### config.mk
export PLATFORM = ihp-sg13g2
export DESIGN_NAME = ifetch_queue
export DESIGN_NICKNAME = d
export VERILOG_FILES = /design/src/rtl/ifetch_queue.sv
export SDC_FILE = /design/constraint.sdc
export NUM_CORES = 1
export LEC_CHECK = 0
export ABC_AREA = 1
export BUFFER_PORTS_ARGS = -buffer_cell sg13g2_buf_1
export CELL_PAD_IN_SITES_DETAIL_PLACEMENT = 1
export CELL_PAD_IN_SITES_GLOBAL_PLACEMENT = 2
export CORE_UTILIZATION = 33
export DETAILED_ROUTE_END_ITERATION = 7
export HOLD_SLACK_MARGIN = 0.03
export PLACE_DENSITY_LB_ADDON = 0.05
export SLEW_MARGIN = 20
export SYNTH_ARGS = -nofsm -noshare
export SYNTH_HDL_FRONTEND = slang
export SYNTH_SLANG_ARGS = --single-unit
### constraint.sdc
create_clock -name clk -period 2.6 [get_ports clk]
set_input_delay 0.65 -clock clk [delete_from_list [all_inputs] [get_ports clk]]
set_output_delay 0.65 -clock clk [all_outputs]
set_load 0.01 [all_outputs]
### src/rtl/ifetch_queue.sv
// rtl/ifetch_queue.sv - PC, in-order fetch request issue and response FIFO toward decode (option: IFETCH_MISALIGN_CHECK_EN)
module ifetch_queue #(
  parameter int              FIFO_DEPTH = 4,
  parameter int              ALEN       = 32,
  parameter int              ILEN       = 32,
  parameter logic [ALEN-1:0] RESET_PC   = '0
) (
  input  logic            clk,
  input  logic            rst,
  input  logic            flush,
  input  logic [ALEN-1:0] flush_target,
  output logic            mem_req_valid,
  input  logic            mem_req_ready,
  output logic [ALEN-1:0] mem_req_addr,
  input  logic            mem_resp_valid,
  input  logic [ILEN-1:0] mem_resp_data,
  input  logic            mem_resp_error,
  output logic [ILEN-1:0] instruction,
  output logic [ALEN-1:0] instruction_addr,
  output logic [ALEN-1:0] instruction_next_addr,
  output logic            ifetch_exception,
  output logic            stall_next,
  input  logic            next_stalled
);

  localparam int AW = $clog2(FIFO_DEPTH);
  localparam int CW = $clog2(FIFO_DEPTH + 1);

  typedef enum logic {ST_RUN, ST_HALT} state_t;

  state_t                 state;
  state_t                 state_nxt;
  logic [ALEN-1:0]        pc;
  logic [CW-1:0]          inflight;
  logic [CW-1:0]          drop;
  logic [CW-1:0]          count;
  logic [CW:0]            occupancy;

  logic [ILEN-1:0]        fifo_data [FIFO_DEPTH];
  logic [ALEN-1:0]        fifo_addr [FIFO_DEPTH];
  logic [FIFO_DEPTH-1:0]  fifo_err;
  logic [ALEN-1:0]        aq_addr   [FIFO_DEPTH];
  logic [AW-1:0]          rd_ptr;
  logic [AW-1:0]          wr_ptr;
  logic [AW-1:0]          aq_rd;
  logic [AW-1:0]          aq_wr;

  logic                   pop;
  logic                   accept;
  logic                   push;
  logic                   misalign;
  logic [ALEN-1:0]        target_aligned;

  assign stall_next     = (count == '0);
  assign pop            = !stall_next && !next_stalled;
  assign accept         = mem_req_valid && mem_req_ready;
  // A response is kept only outside a flush and once all stale beats are drained
  assign push           = mem_resp_valid && !flush && (drop == '0);
  assign target_aligned = {flush_target[ALEN-1:2], 2'b00};

`ifdef IFETCH_MISALIGN_CHECK_EN
  assign misalign = flush && (flush_target[1:0] != 2'b00);
`else
  logic unused_target_lsbs;
  assign unused_target_lsbs = ^flush_target[1:0];
  assign misalign           = 1'b0;
`endif

  // Buffered entries plus in-flight requests, after this cycle's pop frees a slot
  assign occupancy = {1'b0, inflight} + {1'b0, count} - {{CW{1'b0}}, pop};

  assign mem_req_addr          = pc;
  assign instruction           = fifo_data[rd_ptr];
  assign instruction_addr      = fifo_addr[rd_ptr];
  assign instruction_next_addr = fifo_addr[rd_ptr] + ALEN'(4);
  assign ifetch_exception      = !stall_next && fifo_err[rd_ptr];

  // State register
  always_ff @(posedge clk) begin
    if (rst) state <= ST_RUN;
    else     state <= state_nxt;
  end

  // Next state: flush always restarts (or halts on a bad target), a pushed fault halts
  always_comb begin
    state_nxt = state;
    if (flush)                        state_nxt = misalign ? ST_HALT : ST_RUN;
    else if (push && mem_resp_error)  state_nxt = ST_HALT;
  end

  // Request issue: only while running, never in a flush cycle, and only with a free slot
  always_comb begin
    mem_req_valid = 1'b0;
    if (!rst && state == ST_RUN && !flush && occupancy < (CW+1)'(FIFO_DEPTH))
      mem_req_valid = 1'b1;
  end

  // PC, counters and queue pointers
  always_ff @(posedge clk) begin
    if (rst) begin
      pc       <= RESET_PC;
      inflight <= '0;
      drop     <= '0;
      count    <= '0;
      rd_ptr   <= '0;
      wr_ptr   <= '0;
      aq_rd    <= '0;
      aq_wr    <= '0;
    end else if (flush) begin
      pc       <= target_aligned;
      inflight <= inflight - CW'(mem_resp_valid);
      drop     <= inflight - CW'(mem_resp_valid);
      rd_ptr   <= '0;
      aq_rd    <= '0;
      aq_wr    <= '0;
      wr_ptr   <= misalign ? AW'(1) : '0;
      count    <= misalign ? CW'(1) : '0;
    end else begin
      if (accept) begin
        pc    <= pc + ALEN'(4);
        aq_wr <= aq_wr + AW'(1);
      end
      inflight <= inflight + CW'(accept) - CW'(mem_resp_valid);
      if (mem_resp_valid && drop != '0) drop <= drop - CW'(1);
      if (push) begin
        wr_ptr <= wr_ptr + AW'(1);
        aq_rd  <= aq_rd + AW'(1);
      end
      if (pop) rd_ptr <= rd_ptr + AW'(1);
      count <= count + CW'(push) - CW'(pop);
    end
  end

  // Entry storage: responses land with their recorded request address
  always_ff @(posedge clk) begin
    if (rst) begin
      fifo_err <= '0;
    end else if (misalign) begin
      fifo_data[0] <= '0;
      fifo_addr[0] <= flush_target;
      fifo_err[0]  <= 1'b1;
    end else if (push) begin
      fifo_data[wr_ptr] <= mem_resp_data;
      fifo_addr[wr_ptr] <= aq_addr[aq_rd];
      fifo_err[wr_ptr]  <= mem_resp_error;
    end
  end

  // Address queue: request address captured at acceptance
  always_ff @(posedge clk) begin
    if (accept) aq_addr[aq_wr] <= pc;
  end

endmodule

### Yosys cells after proc, flatten, opt, wreduce, memory -nomap -nowiden

Memories as Yosys holds them, arrays and structs flattened. A register that Yosys moved wholly into a read port is not among the register bits.
Index checks and enable logic that the tools add are counted.

* RAM bits: 384
* bits in latches: 0
* bits in registers: 54
* output and inout bits: 131
* memories: 3
* ROM bits: 0
* logic and storage cells: 76
* bits of input ports: 71

Memory list
* aq_addr: words 4, bits a word 32, read ports 1, clocked after Yosys merged registers in 1, wr ports 1, RTL line 42 `logic [ALEN-1:0] aq_addr [FIFO_DEPTH];`
* fifo_addr: words 4, bits a word 32, read ports 1, clocked after Yosys merged registers in 1, wr ports 1, RTL line 40 `logic [ALEN-1:0] fifo_addr [FIFO_DEPTH];`
* fifo_data: words 4, bits a word 32, read ports 1, clocked after Yosys merged registers in 1, wr ports 1, RTL line 39 `logic [ILEN-1:0] fifo_data [FIFO_DEPTH];`

* add/subtract/negate cells: 14
* shift operators: 0
* bitwise gates (word level): 1
* equal/unequal tests: 0
* multiply operators: 0
* magnitude comparators: 4
* reduce and logical (&&, ||, !) cells: 21
* mux-type cells: 22
* divide/modulo/power cells: 0

Operator list (number)
* $add 32x3->32 const B: 2
* $mux 32: 2
* $mux 2: 6
* $logic_and 1x1->1: 11
* $mux 3: 3
* $sub 3x1->3: 3
* $add 2x1->2 const B: 4
* $mux 1: 8
* $add 3x1->3: 2
* $logic_not 3->1: 2
* $lt 2x3->1 const B: 2
* $add 3x3->4: 1
* $bwmux 4: 1
* $logic_not 1->1: 4
* $lt 4x3->1 const B: 1
* $reduce_bool 2->1: 2
* $sub 4x1->4: 1
* $reduce_bool 3->1: 1
* $sub 3x1->3 const B: 1
* $bmux 1 s2: 1
* $demux 1 s2: 1
* $ge 2x1->1 const B: 1
* $reduce_or 2->1: 1
* $not 1->1: 1

### Logic depth before layout (Yosys ltp)

Gate-level depths: netlist (run 1).

* depth after elaboration: 11
* gate-level depth with buffers: 22

### Worst setup path before layout (run 1)

OpenSTA, ideal clock, no wires.

* path kind: reg2out
* start: register (tool-made name)
* end: output port instruction_next_addr[30]
* data arrival time: 2187 ps
* buffers on the path: 4
* setup slack: -237 ps
* stages on the path, launching flop included: 22
* path through: dfrbpq_1 buf_16 nand2_1 nand3_1 nand2_2 nor2_2 nand2_2 nor2_2 nand2_2 nor3_2 nand4_1 buf_4 nor3_2 nand4_1 buf_4 nor3_2 nand4_1 buf_4 nor3_2 nand2_2 nor2_2 xor2_1

RTL lines
* end, declared: RTL line 20 `output logic [ALEN-1:0] instruction_next_addr,`

==> results of run 1 <==
## stage by stage
step	hold WS (ns)	total power [mW]	cells	utilization
final	0.286	18.0	3074	0.412
after CTS	0.290	18.2	3047	0.408
after global placement	0.278	12.5	2971	0.380
after floorplan	0.268	11.5	2693	-
after global routing	0.302	18.8	3074	0.412
after detailed placement	0.281	12.5	2972	0.380
## worst max-delay path, cell delays in order, from the launching register on
cell,delay (ns)
dfrbpq_2,0.20
buf_8,0.10
inv_16,0.03
nand2_2,0.04
nand3_1,0.05
nand2_2,0.06
nor2_2,0.08
nand2_2,0.06
nor2_2,0.08
nand2_2,0.06
nor3_2,0.09
nand4_1,0.14
buf_4,0.12
nor3_2,0.12
nand4_1,0.12
buf_4,0.11
nor3_2,0.09
nand4_1,0.10
buf_2,0.11
nor3_2,0.10
buf_2,0.12
nand2_2,0.06
buf_2,0.08
xnor2_1,0.10
buf_2,0.10
## final timing paths
| kind | from | endpoint | cells after the start |
|---|---|---|---|
| min reg2reg | aq_addr[0][26] | aq_addr[0][26] | 2 |
| max reg2reg | mem_req_addr[2] | mem_req_addr[28] | 17 |
| min | aq_addr[0][26] | aq_addr[0][26] | 2 |
| max | flip-flop | instruction_next_addr[29] | 24 |
## cells in the mapped netlist
library cell / count / area, sq um
buf_4: 9 / 131
nor2b_1: 8 / 72.6
inv_1: 156 / 849
nor3_1: 21 / 191
xor2_1: 8 / 116
xnor2_1: 30 / 435
a22oi_1: 96 / 1040
o21ai_1: 200 / 1810
nand2_1: 379 / 2750
nor2b_2: 1 / 12.7
buf_8: 3 / 70.8
nor2_1: 183 / 1330
buf_2: 10 / 90.7
nor2_2: 4 / 43.5
a21oi_1: 355 / 3220
inv_16: 1 / 34.5
nand2_2: 8 / 87.1
a221oi_1: 3 / 43.5
and2_1: 5 / 45.4
buf_16: 1 / 45.4
tiehi: 1 / 7.26
nor4_1: 1 / 10.9
nand3b_1: 2 / 25.4
nand2b_1: 20 / 181
buf_1: 197 / 1430
nand4_1: 9 / 98.0
nor3_2: 9 / 147
inv_4: 1 / 10.9
tielo: 1 / 7.26
mux2_1: 84 / 1520
dfrbpq_1: 424 / 20800
nand3_1: 35 / 318
## power groups by stage
| stage | logic, mW | clock network (mW) | registers (mW) |
|---|---|---|---|
| 2_1_floorplan | 1.46 | 0 | 10.1 |
| 3_3_place_gp | 2.28 | 0 | 10.2 |
| 3_5_place_dp | 2.32 | 0 | 10.2 |
| 4_1_cts | 2.36 | 5.72 | 10.1 |
| 5_1_grt | 2.65 | 5.96 | 10.2 |
| 6_report | 2.30 | 5.62 | 10.1 |
## layout make-up
class                           instances  area, sq um
Fill cell                            7825        65300
Tie cell                              430         3120
Sequential cell                       424        20800
Clock buffer                           65         2950
Multi-Input combinational cell       1461        13600
Inverter                              158          898
Timing Repair Buffer                  536         4500
## flip-flops by register name (all words and copies together) (netlist names), named ones only
name          cells
fifo_data       128
aq_addr         120
fifo_addr       120
mem_req_addr     30
fifo_err          4
count             3
drop              3
inflight          3
aq_rd             2
aq_wr             2
rd_ptr            2
wr_ptr            2
state             1
## per-layer routing
layer	vias up	GRT usage	part of all wire
Metal2	7336	0.172	0.52
Metal3	62	0.133	0.48
Metal1	9032	-	-
Metal4	4	0	0.0029
Metal5	-	0	0.000062
## what timing repair did
item                                    in CTS  in global routing
cloned                                       0                  0
endpoints found under the setup margin      58                 60
pin swaps                                    8                 24
setup buffers                               11                 27
gates resized for setup                     48                 50
## cell families after synthesis
group,share of synthesized area
mux,0.0412
compound gates,0.166
buf+inv,0.0720
simple gates,0.144
other cells,0.000393
flops,0.562
xor+xnor,0.0149
==> results.cfg, run 1 <==
[sta]
fanout_violations = 0
setup_viol = 17
rsz0062_at_grt = true
drv_slew = 0
max_slew.worst_pin.slew_ns = 0.377
finalCritPeriodShare = 1.25
slew_headroom = 0.850
fmax_mhz = 308
fin_ws_ns = -0.642
fin_tns_setup_ns = -7.02
hold_violations = 0
fin_crit_ns = 3.24
clock_skew_ns = 0.00556

[setup_path]
critPathMaxFanout = 8
endpoint_kind = output pin
critPathRequiredTime_ns = 1.95
crit_arrival_ns = 2.59
crit_path_start_kind = flip-flop
rrSetupSlack_ns = 0.10
path_class = reg2out

[floorplan]
n_tap_cell = 0
io_pins = 202
core_area_sq_um = 111000
start_util = 0.333
die_area_sq_um = 137000
die_h_um = 370
rows = 88
die_w_um = 370

[routing]
wl_per_cell_um = 26.1
drc = 0
drt_wl_total_um = 80200
ant_nets = 0
first_pass_iters = 4
wl_metal3_um = 38100
metal4_wirelength_um = 236
vias_per_cell = 5.35
via_count = 16400
drt_iter0_markers = 449
wl_metal2_um = 41900

[power_and_ir_drop]
cellLeakagePower_nw = 4040
combinationalPowerShare = 0.127
max-vdd-ir-drop_v = 0.00798
p_clk_frac = 0.312
internal_power_mw = 14.4
p_seq_frac = 0.561
powerDensity_nw_per_um2 = 393
switchingPower_mw = 3.62
swShare = 0.201

[global_routing]
grt_overflow = 0
groute.usage.overall = 0.0757
grt_pass1_vias = 18400
grt_first_pass_wirelength_um = 124000
antenna_found_initial = 0
grt_start_max_net_pins = 9

[synth]
yosys_register_bits = 424
netlist_area_sq_um = 37000
yosysSeqAreaShare = 0.562
synth_cells = 2265
avgSynthCellArea_sq_um = 16.3
synth_cell_types = 32
ys.warnings.count = 1

[final_layout]
final_nets = 3144
area_growth_pct = 23.9
n_antenna_cell = 0
final_area_sq_um = 45800
layout_commonest_cell = buf_1
final_cell_mix = buf_1, tiehi, dfrbpq_1
layout-drive-gt1-share = 0.0690

[clock_tree]
clk_path_buf_depth = 3
cts_inserted_buffers = 62
clk_latency_ns = 0.29
clock-sinks = 424
cts-hold-fix-buffers = 0
clk_pin_slew_ns = 0.02
h-tree-depth = 3
cts-root-buf = buf_16
cts_tree = done

[place]
post-dp-hpwl_um = 62900
portBuffers = 193
dpl_cell_area_sq_um = 42200
dp_slack_ns = -0.495
gp_congestion = 0.507

[min_path]
hp-class = reg2reg

[run_status]
status = finished with violations
violations = negative setup slack

[flow_run]
drv_cap = 0
No activity file was read; power rests on OpenSTA's default activity.
==> inputs of run 2 (changes only) <==
--- a/config.mk
+++ b/config.mk
@@ -13,6 +13,7 @@
 export DETAILED_ROUTE_END_ITERATION = 7
 export HOLD_SLACK_MARGIN = 0.03
 export PLACE_DENSITY_LB_ADDON = 0.05
+export SETUP_SLACK_MARGIN = 0.3
 export SLEW_MARGIN = 20
 export SYNTH_ARGS = -nofsm -noshare
 export SYNTH_HDL_FRONTEND = slang
==> constraint.sdc (replaced) <==
create_clock -name clk -period 3 [get_ports clk]
set_input_delay 0.75 -clock clk [delete_from_list [all_inputs] [get_ports clk]]
set_output_delay 0.75 -clock clk [all_outputs]
set_load 0.01 [all_outputs]
==> run 2 against run 1 <==
  * The run still ends with negative setup slack unresolved
  * Die area unchanged
  * Total power down 14%
  * Clock skew about the same
  * Global-route usage about the same
  * Via count down 0.15%
  * Worst hold slack about the same
  * Cell area down 0.80%
  * Sequential power down 13%
  * Setup slack better by 0.31 ns
  * Critical path type unchanged
==> results.cfg, run 2 (synthesis results as in run 1) <==
[floorplan]
n_tap_cell = 0
die_h_um = 370
die_area_sq_um = 137000
rows = 88
core_area_sq_um = 111000
start_util = 0.333
die_w_um = 370
io_pins = 202

[sta]
drv_slew = 0
fin_ws_ns = -0.327
setup_viol = 12
clock_skew_ns = 0.00573
rsz0062_at_grt = true
hold_violations = 0
finalCritPeriodShare = 1.11
fmax_mhz = 301
fin_crit_ns = 3.33
holdWs_ns = 0.286
max_slew.worst_pin.slew_ns = 0.441
slew_headroom = 0.824
fanout_violations = 0

[power_and_ir_drop]
swShare = 0.201
switchingPower_mw = 3.13
p_clk_frac = 0.312
combinationalPowerShare = 0.126
internal_power_mw = 12.4
p_seq_frac = 0.562
max-vdd-ir-drop_v = 0.0137
power_mw = 15.6
powerDensity_nw_per_um2 = 343
cellLeakagePower_nw = 4070

[final_layout]
stdcell_count = 3043
regMostFlops = fifo_data
layout_commonest_cell = tiehi
fill_cells = 7796
post-route-util = 0.409
multi_input_area_sq_um = 13600
final_area_sq_um = 45400
largest_reg_flops = 128
n_antenna_cell = 0
area_growth_pct = 23.0
top_regs = fifo_data (128), aq_addr (120), fifo_addr (120)
final_cell_mix = tiehi, dfrbpq_1, buf_1
ff_latch_area_sq_um = 20800
final_nets = 3113
layout-drive-gt1-share = 0.0638

[routing]
drt_wl_total_um = 79900
drt_iter0_markers = 420
wl_per_cell_um = 26.3
first_pass_iters = 4
vias_per_cell = 5.39
drc = 0
via_count = 16400
ant_nets = 0

[clock_tree]
clk_path_buf_depth = 3
clk_pin_slew_ns = 0.02
cts-hold-fix-buffers = 0
cts_inserted_buffers = 62
cts-root-buf = buf_16
clk_latency_ns = 0.29
h-tree-depth = 3
clock-sinks = 424
cts_tree = done

[global_routing]
grt_first_pass_wirelength_um = 124000
grt_start_max_net_pins = 9
grt_pass1_vias = 18000
antenna_found_initial = 1
grt_overflow = 0
groute.usage.overall = 0.0756

[setup_path]
crit_arrival_ns = 2.58
rrSetupSlack_ns = 0.46
critPathMaxFanout = 8
critPathRequiredTime_ns = 2.25
endpoint_kind = output pin
path_class = reg2out
crit_path_start_kind = flip-flop

[flow_run]
drv_cap = 0

[place]
portBuffers = 193
gp_congestion = 0.505
post-dp-hpwl_um = 62800
dp_cells = 2935
dpl_cell_area_sq_um = 41800

[min_path]
hp-class = reg2reg

[run_status]
status = finished with violations
violations = negative setup slack
[run 2: power groups by stage]
stage               logic, mW  clock network (mW)  registers [mW]
finish                   1.96                4.86            8.76
floorplan                1.26                   0            8.74
global route             2.26                5.16            8.81
global placement         1.94                   0            8.82
CTS                      2.02                4.96            8.77
detailed placement       1.98                   0            8.83
[run 2: timing repair]
item                                   in CTS  in global routing
endpoints found under the hold margin       0                  0
setup endpoints to repair                  54                 46
resized for setup                          59                 37
setup buffers                              13                 30
pin swaps                                   5                 16
[run 2: layout make-up]
type | instances | share of cell area
clock buffers | 65 | 0.0649
inverters | 158 | 0.0200
multi-input cells | 1461 | 0.298
flip-flops and latches | 424 | 0.457
tie cells | 430 | 0.0687
repair buffers | 505 | 0.0910
[run 2: worst paths after layout]
path / depth (start not counted) / start / endpoint
worst max-delay path: 23 / flip-flop / instruction_next_addr[28]
worst min-delay path: 2 / aq_addr[3][8] / aq_addr[3][8]
worst max register to register: 16 / mem_req_addr[3] / mem_req_addr[29]
worst min register to register: 2 / aq_addr[3][8] / aq_addr[3][8]
[run 2: per-stage QoR]
| stage | setup WS, ns | TNS, ns |
|---|---|---|
| after floorplan | 0.0692 | 0 |
| after global placement | -0.158 | -1.02 |
| after detailed placement | -0.178 | -1.07 |
| after CTS | -0.467 | -4.52 |
| after global routing | -0.649 | -7.64 |
| final | -0.327 | -3.09 |
[run 2: worst max-delay path: stages, from the launching register on]
cell and delay [ns]:
dfrbpq_2 0.21, buf_8 0.10, inv_16 0.03, nand2_2 0.04
nand3_1 0.05, nand2_2 0.06, nor2_2 0.08, nand2_2 0.06
nor2_2 0.07, nand2_2 0.06, nor3_2 0.09, nand4_1 0.15
buf_4 0.12, nor3_2 0.11, nand4_1 0.12, buf_2 0.11
nor3_2 0.09, nand4_1 0.12, buf_2 0.11, nor3_2 0.11
buf_2 0.13, nand2_2 0.05, xnor2_1 0.10, buf_2 0.10
[run 2: layer usage]
| metal | vias to the layer above | global-route usage | wire (um) |
|---|---|---|---|
| Metal1 | 8976 | - | - |
| Metal3 | 55 | 0.131 | 37900 |
| Metal2 | 7377 | 0.174 | 41700 |
| Metal5 | - | 0 | 7 |
| Metal4 | 2 | 0 | 279 |
==> inputs of run 3 (changes only) <==
--- a/config.mk
+++ b/config.mk
@@ -5,7 +5,6 @@
 export SDC_FILE = /design/constraint.sdc
 export NUM_CORES = 1
 export LEC_CHECK = 0
-export ABC_AREA = 1
 export BUFFER_PORTS_ARGS = -buffer_cell sg13g2_buf_1
 export CELL_PAD_IN_SITES_DETAIL_PLACEMENT = 1
 export CELL_PAD_IN_SITES_GLOBAL_PLACEMENT = 2
==> constraint.sdc (replaced) <==
create_clock -name clk -period 2.9 [get_ports clk]
set_input_delay 0.725 -clock clk [delete_from_list [all_inputs] [get_ports clk]]
set_output_delay 0.725 -clock clk [all_outputs]
set_load 0.01 [all_outputs]
==> run 3 against run 2 <==
  * The run now ends clean
  * Clock power is 3% higher
  * Total power is 1.3% lower
  * Worst hold slack worse by 0.0033 ns
  * Critical path depth is 11 lower
  * Register-to-register slack better by 0.39 ns
  * Highest routed layer is now Metal4
==> results.cfg, run 3 <==
[floorplan]
io_pins = 202
die_area_sq_um = 135000
core_area_sq_um = 109000
die_w_um = 367
n_tap_cell = 0
die_h_um = 367
rows = 87
start_util = 0.334

[sta]
fin_tns_setup_ns = 0
clock_skew_ns = 0.00821
fin_crit_ns = 2.71
fanout_violations = 0
fmax_mhz = 369
rsz0062_at_grt = true
hold_violations = 0
finalCritPeriodShare = 0.935
max_slew.worst_pin.slew_ns = 0.480
holdWs_ns = 0.283
slew_headroom = 0.809
drv_slew = 0
setup_viol = 0

[global_routing]
antenna_found_initial = 0
groute.usage.overall = 0.0698
grt_overflow = 0
grt_pass1_vias = 14000
grt_start_max_net_pins = 9
grt_first_pass_wirelength_um = 109000

[synth]
netlist_area_sq_um = 36400
yosys.area.top_type = dfrbpq_1
ys_top_cells_by_count = dfrbpq_1, mux2_1, mux4_1
avgSynthCellArea_sq_um = 25.1
ys.flop_type = dfrbpq_1
synth_top_area_frac = 0.571
synth_most_common_cell = dfrbpq_1
yosys_register_bits = 424
synth_cells = 1447
synth_cell_types = 36
yosysSeqAreaShare = 0.571
ys.warnings.count = 1
ys_top_cells_by_area = dfrbpq_1, mux2_1, mux4_1, buf_1, buf_2

[clock_tree]
clk_pin_slew_ns = 0.03
clock-sinks = 424
clk_path_buf_depth = 3
h-tree-depth = 3
clk_latency_ns = 0.29
cts-root-buf = buf_16
cts_tree = done
cts_inserted_buffers = 62
cts-hold-fix-buffers = 0

[routing]
wl_per_cell_um = 33.7
wl_metal3_um = 33500
drt_iter0_markers = 349
wl_metal2_um = 39200
vias_per_cell = 5.73
drt_wl_total_um = 72900
metal4_wirelength_um = 137
via_count = 12400
ant_nets = 0
first_pass_iters = 4
drc = 0

[min_path]
hp-class = reg2reg

[power_and_ir_drop]
p_clk_frac = 0.327
combinationalPowerShare = 0.102
switchingPower_mw = 2.72
p_seq_frac = 0.570
swShare = 0.177
cellLeakagePower_nw = 4170
power_mw = 15.4
max-vdd-ir-drop_v = 0.00586
internal_power_mw = 12.6
powerDensity_nw_per_um2 = 349

[place]
portBuffers = 193
gp_congestion = 0.498
dpl_cell_area_sq_um = 40600
post-dp-hpwl_um = 56100

[setup_path]
crit_path_start_kind = flip-flop
endpoint_kind = output pin
critPathRequiredTime_ns = 2.17
slowest_stage = mux4_1
max_stage_delay_ns = 0.24
path_class = reg2out
cp_cell_sequence = buf_8 -> mux4_1 -> and4_2 -> nand3_1 -> buf_4 -> buf_1 -> buf_4 -> or2_2 -> buf_2 -> nor2_1 -> xor2_1 -> buf_2
crit_arrival_ns = 1.99
critPathMaxFanout = 8

[final_layout]
final_area_sq_um = 44000
layout-drive-gt1-share = 0.0685
area_growth_pct = 21.0
final_nets = 2230
regMostFlops = fifo_data
layout_commonest_cell = tiehi
top_regs = fifo_data (128), aq_addr (120), fifo_addr (120)
n_antenna_cell = 0
largest_reg_flops = 128
final_cell_mix = tiehi, dfrbpq_1, mux2_1

[run_status]
status = completed

[flow_run]
drv_cap = 0
-- run 3: repair_timing --
item                                    in CTS  in global routing
gates cloned                                 0                  0
resized for setup                           22                 30
endpoints found under the hold margin        0                  0
pin swaps                                    8                  8
setup buffers                               30                  7
endpoints found under the setup margin      26                 22
-- run 3: critical path: cells and delay by family (launching register included) --
kind	cells	cell delay, ns
xor gates and xnor gates	1	0.12
buffers and inverters	6	0.58
DFF	1	0.19
muxes	1	0.24
and+or+nand+nor	4	0.57
-- run 3: metal layers --
metal / vias up / share of wire / GRT usage
Metal1: 6626 / - / -
Metal2: 5734 / 0.54 / 0.167
Metal3: 24 / 0.46 / 0.116
Metal4: 0 / 0.0019 / 0
Metal5: - / 0 / 0
-- run 3: per-stage QoR --
stage,setup slack [ns],utilization,instances
after floorplan,0.534,-,1875
after global placement,0.0646,0.372,2058
after detailed placement,0.0597,0.372,2058
after CTS,0.0994,0.402,2153
after global routing,-0.0203,0.404,2160
final,0.188,0.404,2160
-- run 3: kinds of logic (layout without fill, tap and decap cells) --
family                 Yosys count  after routing  share of synthesized area
AND/OR/NAND/NOR                227            227                     0.0557
buffers and inverters          184            469                     0.0475
multiplexers                   455            455                      0.278
flip-flops                     424            424                      0.571
other                            2            430                   0.000399
AO/OA/AOI/OAI                  105            105                     0.0276
XOR/XNOR                        50             50                     0.0199
-- run 3: layout make-up --
| type | count | area (sq um) |
|---|---|---|
| sequential | 424 | 20800 |
| multi-input combinational | 837 | 13900 |
| inverter | 19 | 103 |
| tie | 430 | 3120 |
| timing repair buffer | 385 | 3160 |
| fill | 7006 | 65100 |
| clock buffer | 65 | 2950 |
-- run 3: final timing paths --
check	startpoint	endpoint	slack (ns)	cells past startpoint
setup / recovery	flip-flop	instruction_next_addr[19]	0.19	12
hold reg to reg	aq_addr[3][12]	aq_addr[3][12]	0.28	2
setup reg to reg	count[0]	mem_req_addr[20]	0.85	8
hold / removal	aq_addr[3][12]	aq_addr[3][12]	0.28	2
-- run 3: power by group through the flow --
stage               registers, mW  logic (mW)  clock network [mW]
floorplan                    8.75        1.05                   0
global placement             8.83        1.54                   0
detailed placement           8.84        1.55                   0
CTS                          8.77        1.60                5.14
global route                 8.80        1.75                5.36
finish                       8.77        1.57                5.03
